===== config.mk =====
export PLATFORM = asap7
export DESIGN_NAME = pac_motion
export DESIGN_NICKNAME = d
export VERILOG_FILES = /design/src/rtl/pac_pkg.sv /design/src/rtl/pac_btn_latch.sv /design/src/rtl/pac_motion.sv
export SDC_FILE = /design/constraint.sdc
export NUM_CORES = 1
export LEC_CHECK = 0
export BUFFER_PORTS_ARGS = -buffer_cell BUFx2_ASAP7_75t_R
export CAP_MARGIN = 20
export CORE_MARGIN = 3
export CORE_UTILIZATION = 40
export CORNER = TC
export CTS_CLUSTER_DIAMETER = 10
export DETAILED_ROUTE_END_ITERATION = 12
export GPL_TIMING_DRIVEN = 0
export PLACE_DENSITY_LB_ADDON = 0.12
export SYNTH_ARGS = -nofsm -noshare
export SYNTH_HDL_FRONTEND = slang
export SYNTH_HIERARCHICAL = 1
export SYNTH_MINIMUM_KEEP_SIZE = 0
export SYNTH_SLANG_ARGS = --single-unit

===== constraint.sdc =====
# times in ps, capacitances in fF
create_clock -name clock -period 720 [get_ports clock]
set_clock_uncertainty 15 [all_clocks]
set_input_delay 72 -clock clock [delete_from_list [all_inputs] [get_ports clock]]
set_output_delay 72 -clock clock [all_outputs]
set_load 2 [all_outputs]

===== src/rtl/pac_pkg.sv =====
// Shared constants and types for the Pac-Man movement controller:
// one-hot directions, FSM encoding and the candidate-position record.
package pac_pkg;

   localparam int COORD_W = 32;

   localparam logic [3:0] DIR_UP    = 4'b0001;
   localparam logic [3:0] DIR_LEFT  = 4'b0010;
   localparam logic [3:0] DIR_DOWN  = 4'b0100;
   localparam logic [3:0] DIR_RIGHT = 4'b1000;

   typedef enum logic [2:0] {
      ST_IDLE,
      ST_CHOOSE,
      ST_PROBE_REQ,
      ST_PROBE_CUR,
      ST_MOVE,
      ST_STOP
   } state_t;

   typedef struct packed {
      logic               out_of_range;
      logic [COORD_W-1:0] x;
      logic [COORD_W-1:0] y;
   } cand_t;

endpackage


===== src/rtl/pac_btn_latch.sv =====
// Two-flop synchroniser for the four raw buttons followed by a sticky
// request register that the movement FSM clears once it has consumed it.
module pac_btn_latch
   import pac_pkg::*;
(
   input  logic       clock,
   input  logic       reset,
   input  logic [3:0] btn,
   input  logic       clear,
   output logic [3:0] req
);

   logic [3:0] sync1;
   logic [3:0] sync2;

   // A level still high during the clear cycle re-arms its bit immediately,
   // so a press coinciding with the clear is kept for the next evaluation.
   always_ff @(posedge clock or posedge reset) begin
      if (reset) begin
         sync1 <= '0;
         sync2 <= '0;
         req   <= '0;
      end else begin
         sync1 <= btn;
         sync2 <= sync1;
         req   <= clear ? sync2 : (req | sync2);
      end
   end

endmodule


===== src/rtl/pac_motion.sv =====
// Pac-Man movement controller: frame divider, direction choice, maze-map
// probe handshake with tunnel wrap, and registered position/heading outputs.
module pac_motion
   import pac_pkg::*;
#(
   parameter int X_MIN    = 32,
   parameter int X_MAX    = 600,
   parameter int Y_MIN    = 32,
   parameter int Y_MAX    = 440,
   parameter int START_X  = 320,
   parameter int START_Y  = 240,
   parameter int STEP     = 4,
   parameter int MOVE_DIV = 2
)
(
   input  logic               clock,
   input  logic               reset,
   input  logic               frame_tick,
   input  logic               btn_up,
   input  logic               btn_left,
   input  logic               btn_down,
   input  logic               btn_right,
   output logic               probe_valid,
   output logic [COORD_W-1:0] probe_x,
   output logic [COORD_W-1:0] probe_y,
   input  logic               probe_done,
   input  logic               probe_blocked,
   output logic [COORD_W-1:0] pos1,
   output logic [COORD_W-1:0] pos2,
   output logic               up,
   output logic               left,
   output logic               down,
   output logic               right,
   output logic               moving,
   output logic               mouth_open
);

   localparam int DIV_W = (MOVE_DIV > 1) ? $clog2(MOVE_DIV) : 1;
   localparam logic [DIV_W-1:0]   DIV_LAST  = DIV_W'(MOVE_DIV - 1);
   localparam logic [COORD_W-1:0] X_MIN_C   = COORD_W'(X_MIN);
   localparam logic [COORD_W-1:0] X_MAX_C   = COORD_W'(X_MAX);
   localparam logic [COORD_W-1:0] Y_MIN_C   = COORD_W'(Y_MIN);
   localparam logic [COORD_W-1:0] Y_MAX_C   = COORD_W'(Y_MAX);
   localparam logic [COORD_W-1:0] STEP_C    = COORD_W'(STEP);
   localparam logic [COORD_W-1:0] START_X_C = COORD_W'(START_X);
   localparam logic [COORD_W-1:0] START_Y_C = COORD_W'(START_Y);

   state_t           state;
   logic [DIV_W-1:0] div_cnt;
   logic [3:0]       heading;
   logic [3:0]       move_dir;
   logic [3:0]       req;
   logic [3:0]       req_dir;
   cand_t            cand_req;
   cand_t            cand_cur;

   pac_btn_latch u_btn (
      .clock (clock),
      .reset (reset),
      .btn   ({btn_right, btn_down, btn_left, btn_up}),
      .clear (state == ST_CHOOSE),
      .req   (req)
   );

   // Horizontal moves wrap through the tunnel; vertical moves past the
   // playfield edge are refused here and never reach the map.
   function automatic cand_t step_from(input logic [3:0] dir,
                                       input logic [COORD_W-1:0] x,
                                       input logic [COORD_W-1:0] y);
      cand_t c;
      c.out_of_range = 1'b0;
      c.x = x;
      c.y = y;
      case (dir)
         DIR_UP:    if (y < Y_MIN_C + STEP_C) c.out_of_range = 1'b1;
                    else c.y = y - STEP_C;
         DIR_DOWN:  if (y + STEP_C > Y_MAX_C) c.out_of_range = 1'b1;
                    else c.y = y + STEP_C;
         DIR_LEFT:  c.x = (x < X_MIN_C + STEP_C) ? X_MAX_C : x - STEP_C;
         DIR_RIGHT: c.x = (x + STEP_C > X_MAX_C) ? X_MIN_C : x + STEP_C;
         default:   c.out_of_range = 1'b1;
      endcase
      return c;
   endfunction

   always_comb begin
      req_dir = heading;
      if (req[0])      req_dir = DIR_UP;
      else if (req[1]) req_dir = DIR_LEFT;
      else if (req[2]) req_dir = DIR_DOWN;
      else if (req[3]) req_dir = DIR_RIGHT;
      cand_req = step_from(req_dir, pos1, pos2);
      cand_cur = step_from(heading, pos1, pos2);
   end

   // probe_x/probe_y double as the pending step target, so MOVE copies
   // them straight into the position; PROBE_CUR re-raises valid after a gap.
   always_ff @(posedge clock or posedge reset) begin
      if (reset) begin
         state       <= ST_IDLE;
         div_cnt     <= '0;
         probe_valid <= 1'b0;
         probe_x     <= '0;
         probe_y     <= '0;
         pos1        <= START_X_C;
         pos2        <= START_Y_C;
         heading     <= DIR_RIGHT;
         move_dir    <= DIR_RIGHT;
         moving      <= 1'b0;
         mouth_open  <= 1'b0;
      end else begin
         case (state)
            ST_IDLE: begin
               if (frame_tick) begin
                  if (div_cnt == DIV_LAST) begin
                     div_cnt <= '0;
                     state   <= ST_CHOOSE;
                  end else begin
                     div_cnt <= div_cnt + 1'b1;
                  end
               end
            end
            ST_CHOOSE: begin
               if (!cand_req.out_of_range) begin
                  probe_x     <= cand_req.x;
                  probe_y     <= cand_req.y;
                  probe_valid <= 1'b1;
                  move_dir    <= req_dir;
                  state       <= ST_PROBE_REQ;
               end else if (req_dir != heading && !cand_cur.out_of_range) begin
                  probe_x     <= cand_cur.x;
                  probe_y     <= cand_cur.y;
                  probe_valid <= 1'b1;
                  move_dir    <= heading;
                  state       <= ST_PROBE_CUR;
               end else begin
                  state <= ST_STOP;
               end
            end
            ST_PROBE_REQ: begin
               if (probe_done) begin
                  probe_valid <= 1'b0;
                  if (!probe_blocked) begin
                     state <= ST_MOVE;
                  end else if (move_dir != heading && !cand_cur.out_of_range) begin
                     probe_x  <= cand_cur.x;
                     probe_y  <= cand_cur.y;
                     move_dir <= heading;
                     state    <= ST_PROBE_CUR;
                  end else begin
                     state <= ST_STOP;
                  end
               end
            end
            ST_PROBE_CUR: begin
               if (!probe_valid) begin
                  probe_valid <= 1'b1;
               end else if (probe_done) begin
                  probe_valid <= 1'b0;
                  state       <= probe_blocked ? ST_STOP : ST_MOVE;
               end
            end
            ST_MOVE: begin
               pos1       <= probe_x;
               pos2       <= probe_y;
               heading    <= move_dir;
               moving     <= 1'b1;
               mouth_open <= ~mouth_open;
               state      <= ST_IDLE;
            end
            ST_STOP: begin
               moving <= 1'b0;
               state  <= ST_IDLE;
            end
            default: state <= ST_IDLE;
         endcase
      end
   end

   assign up    = heading[0];
   assign left  = heading[1];
   assign down  = heading[2];
   assign right = heading[3];

endmodule


* Yosys cells after proc, flatten, opt, wreduce, memory -nomap -nowiden
Cells that the tools add are included.
** Cells by class
- Add/sub/neg operators :: 5
- Magnitude comparators :: 4
- Equality and inequality tests :: 23
- Muxes and demuxes :: 54
- Bitwise gates (word level) :: 2
- Reduce and logical (&&, ||, !) cells :: 13
** Operators with widths (count)
- 2-to-1 mux 32 bit :: 14
- one-hot mux 32 bit (2 select lines) :: 6
- adder 32 x 3 -> 32 bit, second input constant :: 2
- less-than comparator 32 x 6 -> 1 bit, second input constant :: 2
- subtractor 32 x 3 -> 32 bit, second input constant :: 2
- 2-to-1 mux 4 bit :: 10
- > comparator 32 x 10 -> 1 bit, second input constant :: 1
- > comparator 32 x 9 -> 1 bit, second input constant :: 1
- 2-to-1 mux 3 bit :: 9
- inequality test 2 bit, second input constant :: 7
- one-hot mux 3 bit (4 select lines) :: 1
- AND reduction 5 bit :: 2
- 2-to-1 mux 1 bit :: 9
- one-hot mux 1 bit (3 select lines) :: 3
- == test 4 x 1 -> 1 bit, second input constant :: 2
- == test 4 x 2 -> 1 bit, second input constant :: 2
- == test 4 x 3 -> 1 bit, second input constant :: 2
- == test 4 bit, second input constant :: 2
- inequality test 4 bit :: 2
- one-hot mux 4 bit (2 select lines) :: 1
- == test 3 x 2 -> 1 bit, second input constant :: 2
- == test 3 bit, second input constant :: 2
- bitwise OR 4 bit :: 1
- nonzero test 2 bit :: 2
- 12 further kinds :: 14
** Storage, ports and cells
- Register bits :: 155
- Input bits :: 9
- Logic and storage cells :: 115

* Longest topological paths before layout
Gate-level depths: netlist (run 1).
- Depth after elaboration :: 10
- Depth in mapped cells :: 15
- Mapped depth without buffers :: 11

* Cells and area by module
Netlist (run 1), hierarchy kept.
** By module, submodules not included
- pac_motion :: times used 1, cells an instance 1520, area each 183.621 µm², seq. area each 54.208 µm²
- pac_btn_latch :: times used 1, cells an instance 26, area each 5.453 µm², seq. area each 4.549 µm²

* Worst setup path after synthesis (run 1)
OpenSTA, ideal clock, no wires.
- Path kind :: register to register
- From :: register pos2[4]
- To :: register probe_x[22]
- Arrival :: 522.2 ps
- Data required time :: 678.1 ps
- Setup slack :: 155.8 ps
- Cell stages (with the launch flop) :: 16
- Buffers on the path :: 5
- Period minus slack after synthesis :: 564.2 ps
- Path through :: DFFASRHQNx1 -> BUFx3 -> OR5x1 -> BUFx3 -> OR2x2 -> BUFx4f -> OR3x1 -> XNOR2x1 -> OR5x1 -> OR3x1 -> OA31x2 -> AO21x1 -> BUFx2 -> BUFx4f -> OR4x1 -> OAI21x1
** Between the ends
- Longest elaborated chain between the ends :: 8
- Elaborated cells between the ends (all ways) :: 15
- Classes of those cells :: add/sub (1); order compare (2); eq/ne (2); mux (6); reduce/logical (4)
** Ends and longest elaborated chain
- start: declaration :: RTL line pac_motion.sv:29 : output logic [COORD_W-1:0] pos2,
- start signal: assignment :: RTL line pac_motion.sv:165 : pos2 <= probe_y;
- adder 32 x 3 -> 32 bit :: RTL line pac_motion.sv:77 : DIR_DOWN: if (y + STEP_C > Y_MAX_C) c.out_of_range = 1'b1;
- > comparator 32 x 9 -> 1 bit :: RTL line pac_motion.sv:77
- 2-to-1 mux 1 bit :: RTL line pac_motion.sv:77
- one-hot mux 1 bit (3 select lines) :: RTL line pac_motion.sv:74 : case (dir)
- logical NOT 1 bit :: RTL line pac_motion.sv:130, pac_motion.sv:145
- logical AND 1 bit (on tied branches) :: RTL line pac_motion.sv:130, pac_motion.sv:145
- inequality test 3 bit (no source line) / inequality test 2 bit (equally long branches)
- AND reduction 5 bit (no source line)
- end signal: assignment :: RTL line pac_motion.sv:125 : probe_x <= cand_req.x;
- end signal: assignment :: RTL line pac_motion.sv:131 : probe_x <= cand_cur.x;
- end signal: assignment :: RTL line pac_motion.sv:146 : probe_x <= cand_cur.x;
- end: declaration :: RTL line pac_motion.sv:24 : output logic [COORD_W-1:0] probe_x,
Parallel ways exist; a longest one is shown, timed or not.
A chain may end at the register's enable or synchronous reset.

* Worst setup path after layout (run 1)
- From :: register pos2[6]
- To :: register probe_x[26]
The elaborated chain is that of the path after synthesis.

==> impl_metrics.csv, run 1 <==
group,metric,value,unit
worst_setup_path,crit_start,"pos2[6]$_DFFE_PP1P_",
clock_tree,clock_latency,109,ps
sta,relSlewSlack,0.498,
synthesis,ys.flop_type,"DFFASRHQNx1",
synthesis,syn_area,189,um^2
cells_and_area,syn_to_final_growth,16.3,%
sta,finalHoldViolCount,0,
synthesis,yosysWarnings,33,
sta,max_freq,1470,MHz
synthesis,synth_seq_cells,155,
synthesis,yosysMostFrequentCell,"AO21x1",
pwr,power.density,12300,nW/um^2
synthesis,syn_area_per_cell,0.122,um^2
worst_setup_path,reg2reg_from,"pos2[6]$_DFFE_PP1P_",
placement,dp.cells,2002,
routing,vias_per_cell,8.50,
synthesis,yosysTopAreaCellShare,0.311,
placement,place_hpwl,4930,um
run,cap_violations,0,
routing,first_iter_violations,417,
die,die_w,27.7,um
routing,first_pass_iters,6,
routing,drc_errors,0,
cells_and_area,n_antenna_cell,0,
placement,portBuffers,143,
die,die_y,27.7,um
global_routing,grt_use_total,0.0999,
synthesis,async_flop_share,1.00,
worst_setup_path,arrival,717,ps
routing,ant_nets,0,
pwr,cellLeakagePower,0.163,uW
worst_setup_path,critPathKind,"flip-flop to flip-flop",
die,ios,144,
routing,vias,17421,
placement,routabilityCongestion,0.629,
cells_and_area,nets,1888,
global_routing,grt_pass1_wl,9370,um
worst_setup_path,required,757,ps
synthesis,yosys-top-cells-count,"AO21x1 (172), INVx1 (171), DFFASRHQNx1 (155), OA21x2 (139), BUFx2 (127)",
global_routing,grt_pass1_vias,14751,
clock_tree,cts_tree,"done",
sta,fin_crit_sh,0.944,
clock_tree,cts_buffers,17,
sta,min_period,680,ps
worst_setup_path,r2r-end,"probe_x[26]$_DFFE_PP0P_",
worst_setup_path,r2r_slack,40,ps
sta,setup_viol,0,
clock_tree,cts_max_path_buffers,2,
worst_setup_path,crit_path_end,"probe_x[26]$_DFFE_PP0P_",
run_status,outcome,"complete, no violations",
sta,final_max_slew_viol_count,0,
sta,tns,0,ps
synthesis,yosys-top-cells-area,"DFFASRHQNx1 (31%), AO21x1 (8.0%), OA21x2 (7.5%), OR3x1 (5.7%), OAI21x1 (5.0%)",
die,core,463,um^2
global_routing,grt_overflow,0,
worst_setup_path,cp-end-kind,"flip-flop",
pwr,p_total,2710,uW
cells_and_area,drive_above_1_share,0.357,
synthesis,synthCells,1546,
sta,grt_setup_unrepaired,"no",
pwr,vdd_drop_max,0.00472,V
hold_path,hp-class,"input port to async pin",
synthesis,seq_area_frac_synth,0.311,
synthesis,yosys.area.top_type,"DFFASRHQNx1",
die,initial_core_util,0.408,
clock_tree,h-tree-depth,4,
worst_setup_path,start_kind,"flip-flop",
worst_setup_path,critPathMaxFanout,10,
clock_tree,clock-sinks,155,
global_routing,grt_max_degree,50,
cells_and_area,post_layout_nonfiller_instances,2050,
routing,wl_per_cell,3.23,um
worst_setup_path,r2r_cells,12,
routing,wl,6610,um
cells_and_area,utilization,0.475,
die,dieArea,770,um^2
clock_tree,cts_root_buffer,"BUFx8",
clock_tree,cts.reportedPaths.clkPinSlew,15,ps
cells_and_area,fillerInstances,2565,
synthesis,synth_cell_type_count,41,
sta,tightest_slew,161,ps
clock_tree,post-cts-setup-buffers,0,
die,num_rows,79,
-- worst max-delay path, cell delays in order, from the launching register on --
cell	delay, ps
DFFASRHQNx1	83
OR5x1	54
BUFx3	30
OR3x1	53
OR3x1	46
XNOR2x2	30
OR5x1	53
OR3x1	57
OA31x2	38
AOI21x1	48
NAND2x2	37
BUFx3	47
OAI21x1	20
-- registers in the layout, summed over array words and instances (netlist names) --
| signal | cells |
|---|---|
| div_cnt | 1 |
| move_dir | 4 |
| mouth_open | 1 |
| moving | 1 |
| pos1 | 32 |
| u_btn/sync2 | 4 |
| pos2 | 32 |
| state | 3 |
| probe_x | 32 |
| probe_valid | 1 |
| u_btn/req | 4 |
| probe_y | 32 |
| u_btn/sync1 | 4 |
| heading | 4 |
-- layout by cell type, fill, tap and decap left out, types with 17 or more instances in the layout --
cell / instances
TIEHIx1: 155
AO21x1: 172
OR4x1: 35
AO221x1: 17
INVx1: 170
NOR2x1: 38
OA211x2: 56
OR3x1: 123
OA21x2: 139
AND4x1: 40
DFFASRHQNx1: 155
BUFx2: 288
OR2x2: 33
AND2x2: 50
OAI21x1: 81
NAND2x1: 61
AOI21x1: 22
XNOR2x2: 32
AND3x1: 76
-- metrics by stage --
stage | instance area, um^2 | hold WS, ps | worst slack, ps
after CTS | 220 | 3.01 | 78.5
after global routing | 220 | 6.04 | 36.7
after detailed placement | 212 | 32.3 | 80.0
after floorplan | 196 | 31.6 | 76.9
after global placement | 211 | 32.0 | -136
final | 220 | 5.42 | 40.5
-- logic make-up after synthesis --
kind of cell,share of synthesized area
AND/OR/NAND/NOR,0.240
XOR/XNOR,0.0332
flip-flops,0.311
AO/OA/AOI/OAI,0.320
buffers and inverters,0.0953
other,0.000463
-- power breakdown --
part	switching, uW	internal, uW	total, uW
clock network	127	181	308
logic	1060	808	1860
registers	92.6	441	533
-- final cells by class --
cell class	instances	area, um^2	area share
clock buffers	21	5.83	0.0265
plain buffers	140	10.5	0.0479
clock inverters	11	1.25	0.00570
flip-flops and latches	155	58.8	0.267
inverters	171	7.52	0.0342
multi-input cells	1078	112	0.510
tie cells	155	6.78	0.0308
repair buffers	161	12.5	0.0567
well taps	158	4.61	0.0209
-- timing repair --
action	4_1_cts	5_1_grt
resized for setup	0	0
endpoints found under the setup margin	0	0
endpoints found under the hold margin	26	5
hold buffers	13	3
-- how the worst min path moves through the flow --
stage | from | end | slack [ps] | cells past startpoint
floorplan | u_btn/sync1[0]$_DFF_PP0_ | u_btn/sync2[0]$_DFF_PP0_ | 32 | 1
global placement | u_btn/sync1[2]$_DFF_PP0_ | u_btn/sync2[2]$_DFF_PP0_ | 32 | 1
detailed placement | u_btn/sync1[3]$_DFF_PP0_ | u_btn/sync2[3]$_DFF_PP0_ | 32 | 1
CTS | reset | mouth_open$_DFFE_PP0P_ | 3 | 3
global route | probe_blocked | state[2]$_DFFE_PP0P_ | 6 | 3
finish | reset | mouth_open$_DFFE_PP0P_ | 5 | 4
-- metal layers --
| metal | global-route usage | wire length (um) | vias up | share of wire |
|---|---|---|---|---|
| M7 | 0 | 0 | - | 0 |
| M5 | 0.0205 | 191 | 2 | 0.029 |
| M2 | 0.234 | 2450 | 9910 | 0.37 |
| M3 | 0.196 | 3120 | 1361 | 0.47 |
| M1 | - | - | 5987 | - |
| M4 | 0.0356 | 847 | 161 | 0.13 |
| M6 | 0 | 0 | 0 | 0 |
No activity file was read; power rests on OpenSTA's default activity.
==> inputs of run 2 (changes only) <==
CORE_UTILIZATION = 61   (was 40)
==> impl_metrics.csv, run 2 (synthesis results as in run 1) <==
group,metric,value,unit
run_status,outcome,"complete, no violations",
sta,final_max_slew_viol_count,0,
clock_tree,cts_buffers,17,
cells_and_area,n_antenna_cell,0,
sta,tightest_slew,134,ps
worst_setup_path,required,772,ps
sta,min_period,649,ps
sta,finalHoldViolCount,0,
global_routing,grt_max_degree,53,
routing,first_pass_iters,4,
sta,worst_slack,71.4,ps
routing,ant_nets,0,
worst_setup_path,path_cells,"OR5x1 > BUFx3 > OR3x1 > OR5x1 > AND3x1 > OR5x1 > OR4x1 > NAND2x1 > BUFx2 > BUFx2 > NOR2x1 > AO32x1 > OAI21x1",
placement,place_hpwl,4490,um
worst_setup_path,cp_slowest_cell,"DFFASRHQNx1",
pwr,vdd_drop_max,0.00446,V
die,die_w,23.6,um
routing,vias_per_cell,8.64,
global_routing,grt_overflow,0,
global_routing,grt_pass1_wl,8700,um
worst_setup_path,critPathMaxFanout,10,
cells_and_area,utilization,0.715,
clock_tree,h-tree-depth,4,
clock_tree,clock_latency,90,ps
clock_tree,cts.reportedPaths.clkPinSlew,18,ps
clock_tree,ctsHoldBuffers,10,
pwr,p_total,2600,uW
sta,fin_crit_sh,0.901,
worst_setup_path,slowest_delay,82,ps
run,cap_violations,0,
worst_setup_path,critPathKind,"flip-flop to flip-flop",
sta,tns,0,ps
hold_path,hp-class,"input port to async pin",
worst_setup_path,path_buf_inv,3,
clock_tree,cts_tree,"done",
global_routing,grt_pass1_vias,14877,
cells_and_area,final_common_cell,"BUFx2",
worst_setup_path,start_kind,"flip-flop",
clock_tree,clock-sinks,155,
worst_setup_path,arrival,701,ps
die,num_rows,64,
worst_setup_path,cp-end-kind,"flip-flop",
worst_setup_path,cpMostUsedCell,"OR5x1",
sta,relSlewSlack,0.581,
routing,first_iter_violations,516,
cells_and_area,nets,1885,
pwr,power.density,12000,nW/um^2
placement,portBuffers,143,
sta,grt_setup_unrepaired,"no",
placement,post-place-ws,89.7,ps
sta,setup_viol,0,
worst_setup_path,worst_path_dominant_cell_family,"simple AND/OR/NAND/NOR gates",
die,initial_core_util,0.623,
cells_and_area,drive_above_1_share,0.354,
clock_tree,post-cts-setup-buffers,0,
routing,wl,5940,um
cells_and_area,syn_to_final_growth,14.6,%
clock_tree,cts_max_path_buffers,2,
global_routing,grt_use_total,0.124,
die,core,303,um^2
clock_tree,cts_root_buffer,"BUFx4",
sta,max_freq,1540,MHz
pwr,cellLeakagePower,0.159,uW
routing,drc_errors,0,
die,dieArea,557,um^2
die,ios,144,
cells_and_area,post_layout_nonfiller_instances,2013,
placement,routabilityCongestion,0.647,
routing,vias,17396,
clock_tree,cts.repair.resized,0,
cells_and_area,mostFrequentLayoutCells,"BUFx2 (283), AO21x1 (172), INVx1 (170), DFFASRHQNx1 (155), TIEHIx1 (155)",
placement,dp.cells,1972,
routing,wl_per_cell,2.95,um
die,die_y,23.6,um
==> run 2: where the power goes <==
group	switching, uW	total [uW]	internal, uW
clock network	105	225	119
logic	1040	1840	807
registers	92.8	533	440
==> run 2: final timing paths <==
path                                     startpoint                      end  slack, ps  cells past startpoint
hold / removal                                reset   probe_y[1]$_DFFE_PP0P_          2                      3
setup / recovery                pos2[6]$_DFFE_PP1P_  probe_y[22]$_DFFE_PP0P_         71                     13
hold reg to reg            u_btn/sync2[3]$_DFF_PP0_   u_btn/req[3]$_DFF_PP0_         32                      1
min in group clock                       probe_done  probe_valid$_DFFE_PP0P_          8                      3
max in group asynchronous                     reset      pos1[8]$_DFFE_PP1P_        545                      4
setup reg to reg                pos2[6]$_DFFE_PP1P_  probe_y[22]$_DFFE_PP0P_         71                     13
==> run 2: area by class of cell <==
cell class,instances,area (um^2)
Fill cell,1719,86.6
Clock inverter,8,0.962
Buffer,140,10.5
Clock buffer,20,3.95
Inverter,171,7.52
Tie cell,155,6.78
Sequential cell,155,58.8
Timing Repair Buffer,158,12.2
Tap cell,128,3.73
Multi-Input combinational cell,1078,112
==> run 2: worst reg2reg max path, delay by kind of cell (launching register included) <==
family                 cells  stage delay [ps]
AOI/OAI and AO/OA          2               51
buffers and inverters      3              126
DFF                        1               82
and+or+nand+nor            8              352
==> run 2: per-layer routing <==
metal | up-vias | track usage | wire length [um]
M2 | 9248 | 0.268 | 1770
M5 | 8 | 0.0282 | 211
M7 | - | 0 | 0
M4 | 257 | 0.0545 | 1080
M1 | 5976 | - | -
M3 | 1907 | 0.250 | 2880
M6 | 0 | 0 | 1
==> run 2: per-stage QoR <==
| step | hold slack, ps | cell area, um^2 |
|---|---|---|
| after floorplan | 31.6 | 196 |
| after detailed placement | 32.8 | 211 |
| final | 1.89 | 217 |
| after CTS | 0.419 | 216 |
| after global routing | 0.0653 | 217 |
| after global placement | 32.1 | 210 |
